[src/rtl/silife_sched_pkg.sv]
// Shared types and constants for the SiLife frame scheduler.
package silife_sched_pkg;

  localparam int unsigned ROW_BITS_DEF = 5;

  localparam logic OWNER_DISP = 1'b0;
  localparam logic OWNER_GEN  = 1'b1;

  typedef enum logic [2:0] {
    IDLE,
    DISP_START,
    DISP_WAIT,
    GEN_CHECK,
    GEN_START,
    GEN_WAIT
  } sched_state_t;

endpackage

[src/rtl/silife_prescaler.sv]
// Frame prescaler: counts 0..i_div while enabled, ticks on the wrap cycle.
module silife_prescaler #(
  parameter int unsigned DIV_WIDTH = 24
) (
  input  logic                 clk,
  input  logic                 reset,
  input  logic                 i_enable,
  input  logic [DIV_WIDTH-1:0] i_div,
  output logic                 o_tick
);

  localparam logic [DIV_WIDTH-1:0] ONE = {{(DIV_WIDTH-1){1'b0}}, 1'b1};

  logic [DIV_WIDTH-1:0] count;

  // >= lets a shrunken divider wrap at once instead of running past it
  assign o_tick = i_enable && (count >= i_div);

  always_ff @(posedge clk or posedge reset) begin
    if (reset) begin
      count <= '0;
    end else if (!i_enable || o_tick) begin
      count <= '0;
    end else begin
      count <= count + ONE;
    end
  end

endmodule

[src/rtl/silife_frame_scheduler.sv]
// SiLife frame sequencer: display refresh, then an optional generation step, plus
// row-read port arbitration. Define SILIFE_SCHED_OVERRUN_EN to add o_overrun_count.
module silife_frame_scheduler
  import silife_sched_pkg::*;
#(
  parameter int unsigned DIV_WIDTH = 24,
  parameter int unsigned ROW_BITS  = ROW_BITS_DEF
) (
  input  logic                 clk,
  input  logic                 reset,
  input  logic                 i_enable,
  input  logic                 i_run,
  input  logic                 i_step,
  input  logic [DIV_WIDTH-1:0] i_frame_div,
  output logic                 o_disp_start,
  input  logic                 i_disp_busy,
  input  logic [ROW_BITS-1:0]  i_disp_row,
  output logic                 o_gen_start,
  input  logic                 i_gen_busy,
  input  logic [ROW_BITS-1:0]  i_gen_row,
  output logic [ROW_BITS-1:0]  o_row_addr,
  output logic                 o_row_owner,
  output logic                 o_busy,
`ifdef SILIFE_SCHED_OVERRUN_EN
  output logic                 o_tick,
  output logic [7:0]           o_overrun_count
`else
  output logic                 o_tick
`endif
);

  sched_state_t state, state_nxt;
  logic         armed, armed_nxt;
  logic         tick_pending, step_pending;
  logic         enter_disp, enter_gen;
  logic         row_owner;

  silife_prescaler #(
    .DIV_WIDTH(DIV_WIDTH)
  ) u_prescaler (
    .clk     (clk),
    .reset   (reset),
    .i_enable(i_enable),
    .i_div   (i_frame_div),
    .o_tick  (o_tick)
  );

  always_ff @(posedge clk or posedge reset) begin
    if (reset) begin
      state        <= IDLE;
      armed        <= 1'b0;
      tick_pending <= 1'b0;
      step_pending <= 1'b0;
    end else begin
      state        <= state_nxt;
      armed        <= armed_nxt;
      // A request arriving while its flag is already set is absorbed, not queued
      tick_pending <= i_enable && (tick_pending ? !enter_disp : o_tick);
      step_pending <= step_pending ? !enter_gen : i_step;
    end
  end

  always_comb begin
    state_nxt    = state;
    armed_nxt    = armed;
    o_disp_start = 1'b0;
    o_gen_start  = 1'b0;
    enter_disp   = 1'b0;
    enter_gen    = 1'b0;
    case (state)
      IDLE: begin
        if (tick_pending && i_enable) begin
          state_nxt  = DISP_START;
          enter_disp = 1'b1;
        end
      end
      DISP_START: begin
        o_disp_start = 1'b1;
        armed_nxt    = 1'b0;
        state_nxt    = DISP_WAIT;
      end
      DISP_WAIT: begin
        armed_nxt = armed | i_disp_busy;
        if (armed && !i_disp_busy) state_nxt = GEN_CHECK;
      end
      GEN_CHECK: begin
        if (i_run || step_pending) begin
          state_nxt = GEN_START;
          enter_gen = 1'b1;
        end else begin
          state_nxt = IDLE;
        end
      end
      GEN_START: begin
        o_gen_start = 1'b1;
        armed_nxt   = 1'b0;
        state_nxt   = GEN_WAIT;
      end
      GEN_WAIT: begin
        armed_nxt = armed | i_gen_busy;
        if (armed && !i_gen_busy) state_nxt = IDLE;
      end
      default: state_nxt = IDLE;
    endcase
  end

  assign row_owner   = (state == GEN_START || state == GEN_WAIT) ? OWNER_GEN : OWNER_DISP;
  assign o_row_owner = row_owner;
  assign o_row_addr  = (row_owner == OWNER_GEN) ? i_gen_row : i_disp_row;
  assign o_busy      = (state != IDLE);

`ifdef SILIFE_SCHED_OVERRUN_EN
  always_ff @(posedge clk or posedge reset) begin
    if (reset) begin
      o_overrun_count <= '0;
    end else if (o_tick && tick_pending && (o_overrun_count != 8'hFF)) begin
      o_overrun_count <= o_overrun_count + 8'd1;
    end
  end
`endif

endmodule
[config.mk]
export PLATFORM = ihp-sg13g2
export DESIGN_NAME = silife_frame_scheduler
export DESIGN_NICKNAME = d
export VERILOG_FILES = /design/src/rtl/silife_sched_pkg.sv /design/src/rtl/silife_prescaler.sv /design/src/rtl/silife_frame_scheduler.sv
export SDC_FILE = /design/constraint.sdc
export NUM_CORES = 1
export LEC_CHECK = 0
export BUFFER_PORTS_ARGS = -buffer_cell sg13g2_buf_2
export CAP_MARGIN = 30
export CORE_UTILIZATION = 50
export CTS_CLUSTER_DIAMETER = 60
export CTS_CLUSTER_SIZE = 4
export DETAILED_ROUTE_END_ITERATION = 16
export GPL_ROUTABILITY_DRIVEN = 0
export PLACE_DENSITY_LB_ADDON = 0.12
export REMOVE_ABC_BUFFERS = 1
export SLEW_MARGIN = 20
export SYNTH_ARGS = -nofsm -noshare
export SYNTH_HDL_FRONTEND = slang
export SYNTH_SLANG_ARGS = --single-unit
[constraint.sdc]
create_clock -name clk -period 1.2 [get_ports clk]
set_input_delay 0.06 -clock clk [delete_from_list [all_inputs] [get_ports clk]]
set_output_delay 0.06 -clock clk [all_outputs]
set_load 0.005 [all_outputs]
## After elaboration in Yosys (flattened, before gate mapping)

Cells that the tools add are included.

- Register bits after elaboration: 30
- Bits in latches: 0
- RAM bits: 0
- ROM bits: 0
- Input port bits: 41
- Output and inout bits: 10
- Word-level logic and storage cells: 52
- Memories: 0

- $add $sub $neg: 1
- Multiply operators: 0
- Div/mod/pow operators: 0
- $lt $le $gt $ge: 1
- Equality and inequality tests: 8
- Shift-type cells: 0
- Muxes and demuxes: 17
- Bitwise operators: 2
- Reductions and logical operators: 18

Operator list:

| cell | number |
|---|---|
| $add 24x1->24 const B | 1 |
| $ge 24x24->1 | 1 |
| $mux 24 | 1 |
| $pmux 3 s6 | 1 |
| $mux 3 | 4 |
| $mux 1 | 9 |
| $eq 3x2->1 const B | 2 |
| $eq 3x3->1 const B | 2 |
| $ne 2x2->1 const B | 3 |
| $reduce_bool 3->1 | 2 |
| $logic_and 1x1->1 | 5 |
| $logic_not 1->1 | 5 |
| $mux 5 | 1 |
| $eq 3x1->1 const B | 1 |
| $logic_not 3->1 | 1 |
| $logic_or 1x1->1 | 3 |
| $pmux 1 s3 | 1 |
| $reduce_and 3->1 | 1 |
| $or 1x1->1 | 2 |
| $reduce_or 2->1 | 1 |

## Depth between registers and ports, before layout

- Word-level depth: 6
- Depth in mapped cells: 8

## Hierarchy

A second synthesis with hierarchy kept.

- Cell total of the unflattened synthesis: 251
- Area total of the unflattened synthesis: 3855.4 sq um

By module, submodules not included:

| module | instances | cells an instance | area each (sq um) | seq. area each (sq um) |
|---|---|---|---|---|
| silife_prescaler | 1 | 207 | 3153.3 | 1175.7 |
| silife_frame_scheduler | 1 | 44 | 702.1 | 293.9 |

## Worst setup path before layout

No wires, ideal clock.

- Kind: reg2reg
- Start: register u_prescaler.count[10]
- End: register u_prescaler.count[22]
- Arrival: 1167 ps
- Slack: -105 ps
- Cell stages (with the launch flop): 7
- Path buffers: 0
- Period minus slack after synthesis: 1305 ps
- Cells stage by stage: dfrbpq_1 > nand4_1 > nor4_2 > nand4_1 > nor2_2 > xnor2_1 > nor4_1

- Word-level cells in the longest chain between the ends: 4
- Elaborated cells on any way between the ends: 5
- Those cells by class: add/sub (1); order compare (1); mux (1); reduce/logical (2)

Ends and longest elaborated chain:

| item | RTL line | source |
|---|---|---|
| start, declared | silife_prescaler.sv:14 | `logic [DIV_WIDTH-1:0] count;` |
| start signal, assigned | silife_prescaler.sv:25 | `count <= count + ONE;` |
| $ge 24x24->1 | silife_prescaler.sv:17 | `assign o_tick = i_enable && (count >= i_div);` |
| $logic_and 1x1->1 | silife_prescaler.sv:17 |  |
| $logic_or 1x1->1 | silife_prescaler.sv:22 | `end else if (!i_enable \|\| o_tick) begin` |
| $mux 24 * | silife_prescaler.sv:22 |  |

Mark *: on every way between the ends. The rest lies on a longest branch, timed or not.
A chain may end at the register's enable or synchronous reset.

## Final worst setup path

- Start: register u_prescaler.count[22]
- End: output o_tick

- Word-level cells in the longest chain between the ends: 2

Ends and longest elaborated chain:

| item | RTL line | source |
|---|---|---|
| $ge 24x24->1 | silife_prescaler.sv:17 |  |
| $logic_and 1x1->1 | silife_prescaler.sv:17 |  |
| end, declared | silife_frame_scheduler.sv:28 | `output logic o_tick` |

No other way between the ends.

==> results <==
- Setup violations remaining at the end of the flow were counted as 25.
- Traced cell by cell, the critical path runs through xnor2_1 > nand4_1 > nand3b_1 > nor4_2 > buf_2 > nand3_1 > a21oi_2 > buf_2.
- The Metal4 wire length is 139 um.
- The reported leakage power is 148 nW.
- The final total negative setup slack is -3.07 ns.
- The number of input and output port buffers inserted is 50.
- The shortest period the worst path allows is 1.40 ns.
- The final net count is 424.
- The remaining antenna violation count after routing is 0.
- For this run, the number of Yosys warnings is 1.
- The number of global-route vias before repair is 2083.
- Summed over all nets, wire length on Metal3 after detailed routing comes to 3.07 mm.
- The final reports fail on setup timing.
- The number of max-capacitance violations reported is 0.
- The count of clock tree sinks is 30.
- Across the routed clock network, the largest skew measured is 0.00594 ns.
- The first global-routing pass estimated 12.3 mm of wire.
- For this design, the CTS-stage hold fixing added 0 buffers.
- The via density per instance is 5.52.
- The max-slew headroom at the worst pin is 89.4%.
- The area added between synthesis and finish is 39.8%.
- The final core utilization is 72.4%.
- Setup repair after global routing could not meet its margin everywhere.
- The cell area that synthesis handed to floorplanning was 0.00368 sq mm.
- The startpoint type of the worst setup path is a register.
- On the worst path, the slowest cell contributes a delay of 0.20 ns.
- Synthesis inferred 30 register bits.
- The clock slew at the register clock pins of the worst setup and hold paths is 0.04 ns.
- The arrival time at the worst endpoint is 1.34 ns.
- After detailed routing, the wire length on Metal2 is 4.84 mm.
- The count of TritonRoute iterations in the first routing pass is 4.
- After Yosys synthesis, and, or, nand and nor cells account for 31.9% of the synthesized area.
- Of the synthesized area, sequential elements account for 40.0%.
- The longest clock path from root to sink contains 2 buffers.
- The deepest level of the CTS H-tree is 3.
- The count of routing violations after the opening detailed-route iteration is 65.
- By area, the combinational part of the netlist is dominated by simple AND/OR/NAND/NOR gates.
- After technology mapping, the gate count stands at 243.
- After layout, the worst setup slack is -0.199 ns.
- The I/O pin total is 51.
- Among all stages on the critical path, the largest delay is contributed by sg13g2_dfrbpq_1.
- The average wire per standard cell is 21.0 um.
- Once the floorplan was initialized, standard cells occupied 51.8% of the core.
- The number of max-slew violations in the final report is 0.
- In this run the worst path has a maximum fanout of 3.
- The data required time of the critical path is 1.14 ns.
- The area of the die is 0.0146 sq mm.
- In this run the power density over the cells is 482 mW/mm^2.
- The class of the tightest hold or removal check is in2reg.
- The post-synthesis compound-gate area fraction is 9.12%.
- Row generation in the floorplan step produced 22 rows.
- The peak supply drop is 4990 uV.
- Multiplexer cells account for 2.96% of the synthesized area.
- The estimated wirelength of the detail-placed design is 6.19 mm.
- After routing the design area is 0.00514 sq mm.
- Static timing analysis puts the maximum clock frequency at 715 MHz.
- Across the placement rows, the number of tap cells is 0.
- The placement-stage cell area is 0.00462 sq mm.
- The number of different library cells in the post-synthesis netlist is 29.
- The global-route usage over all layers is 7.64%.
- The transition time at the pin with the least slew margin is 0.267 ns.
- The final count of hold timing violations came to 0.
- After global routing the overflow that remains totals 0.
- The max-fanout violation count is 0.
- The final cycle utilization of the critical path is 117%.
- The cell repeated most along the worst path is sg13g2_buf_2.
- The overall die height is 121 um.
- The detailed router placed 2114 vias in this run.
- The total DRC errors in the routed layout is 0.
- In the final layout, the share of cells above drive strength 1 is 28.7%.
- The pin count of the biggest net entering global routing is 9.
- Of the total synthesized cell area, the portion taken by XOR and XNOR cells is 11.1%.
- The width of the die is 121 um.
- Each instance of the synthesized netlist takes up on average 15.1 sq um.
- After floorplanning, the core was sized to cover 0.00711 sq mm.
- The run finished, with violations left.
- The critical path in this run is classified as reg2out.
- TritonCTS built the clock tree.
- The total wirelength of the detailed-routed design is 8.05 mm.
- The initial antenna violation count is 0.
- The clock root buffer is sg13g2_buf_4.
- The clock reaches the later pin of the worst-skew pair after 0.22 ns.
- The total CTS buffers is 9.
- STA classifies the critical path endpoint as an output port.
- On the final layout, the worst hold slack is 0.0323 ns.
- The repair_antennas step left the layout with diodes totalling 0.
what timing repair did:
action / 4_1_cts / 5_1_grt
gates resized for setup: 22 / 21
setup endpoints to repair: 25 / 32
pin swaps: 8 / 15
setup buffers: 8 / 12
synthesized netlist by cell type (all sizes together):
| cell | count | area share (%) |
|---|---|---|
| nor2b | 20 | 4.9 |
| nand3 | 10 | 2.5 |
| and3 | 1 | 0.35 |
| nor3 | 3 | 0.74 |
| xor2 | 10 | 3.9 |
| nand3b | 2 | 0.69 |
| and2 | 4 | 0.99 |
| a21oi | 8 | 2.1 |
| nand4 | 6 | 1.8 |
| buf | 10 | 2.5 |
| or2 | 1 | 0.30 |
| a21o | 2 | 0.69 |
| inv | 17 | 2.5 |
| dfrbpq | 30 | 40 |
| nand2 | 15 | 3.0 |
| mux2 | 6 | 3.0 |
| and4 | 1 | 0.39 |
| nor4 | 29 | 10 |
| nand2b | 17 | 4.2 |
| a22oi | 4 | 1.2 |
| xnor2 | 18 | 7.1 |
| nor2 | 10 | 2.1 |
| a221oi | 3 | 1.2 |
| o21ai | 16 | 3.9 |
worst max-delay path: cells and delay by family, from the launching register on:
family	cells	cell delay, ns
buffers and inverters	2	0.21
AO/OA/AOI/OAI	1	0.09
XOR/XNOR	1	0.10
AND/OR/NAND/NOR	4	0.52
flip-flops	1	0.20
per-layer routing:
metal / share of wire, % / vias to the layer above / track usage, %
Metal1: - / 1152 / -
Metal2: 60 / 931 / 20.8
Metal3: 38 / 31 / 11.0
Metal4: 1.7 / 0 / 0
Metal5: 0 / - / 0
registers in the layout, summed over array words and instances, names as in the netlist:
name / cells
state: 3
tick_pending: 1
armed: 1
step_pending: 1
u_prescaler.count: 24
cells in the final DEF, fill, tap and decap left out, drive strengths merged:
cell	n
nand2b	17
nor3	3
nor2b	20
mux2	6
dfrbpq	30
and3	1
a21o	2
o21ai	16
a221oi	3
nand2	15
xor2	10
buf	148
nand3	10
nor4	29
nand3b	2
nand4	6
a21oi	8
and4	1
or2	1
inv	19
a22oi	4
xnor2	18
and2	4
nor2	10
power by group:
part / internal, W / total (W) / switching, W
logic: 0.000242 / 0.000438 / 0.000197
clock network: 0.000278 / 0.000523 / 0.000245
registers: 0.00146 / 0.00151 / 0.0000590
area by class of cell:
| class | instances | area (sq um) |
|---|---|---|
| Clock buffer | 9 | 131 |
| Clock inverter | 2 | 10.9 |
| Fill cell | 387 | 1960 |
| Inverter | 17 | 94.3 |
| Multi-Input combinational cell | 186 | 2140 |
| Sequential cell | 30 | 1480 |
| Timing Repair Buffer | 139 | 1290 |
metrics by stage:
stage / worst slack, ns / power (W) / cells
after floorplan: -0.173 / 0.00176 / 233
after global placement: -0.122 / 0.00194 / 358
after detailed placement: -0.126 / 0.00195 / 358
after CTS: -0.251 / 0.00247 / 376
after global routing: -0.360 / 0.00257 / 383
final: -0.199 / 0.00248 / 383
cells by family (layout without fill, tap and decap cells):
group           Yosys count  after routing
buf+inv                  27            167
xor+xnor                 28             28
simple gates            119            119
compound gates           33             33
flops                    30             30
mux                       6              6
path summary, 6_finish.rpt:
| kind | end | start | cells after the start | slack, ns |
|---|---|---|---|---|
| hold reg to reg | state[1] | state[2] | 1 | 0.31 |
| min in group asynchronous | u_prescaler.count[4] | reset | 3 | 0.19 |
| setup reg to reg | u_prescaler.count[6] | u_prescaler.count[11] | 8 | -0.15 |
| setup / recovery | o_tick | u_prescaler.count[22] | 8 | -0.20 |
| max in group asynchronous | u_prescaler.count[14] | reset | 4 | 0.67 |
| hold / removal | step_pending | i_step | 3 | 0.03 |
No activity file was read; power rests on OpenSTA's default activity.
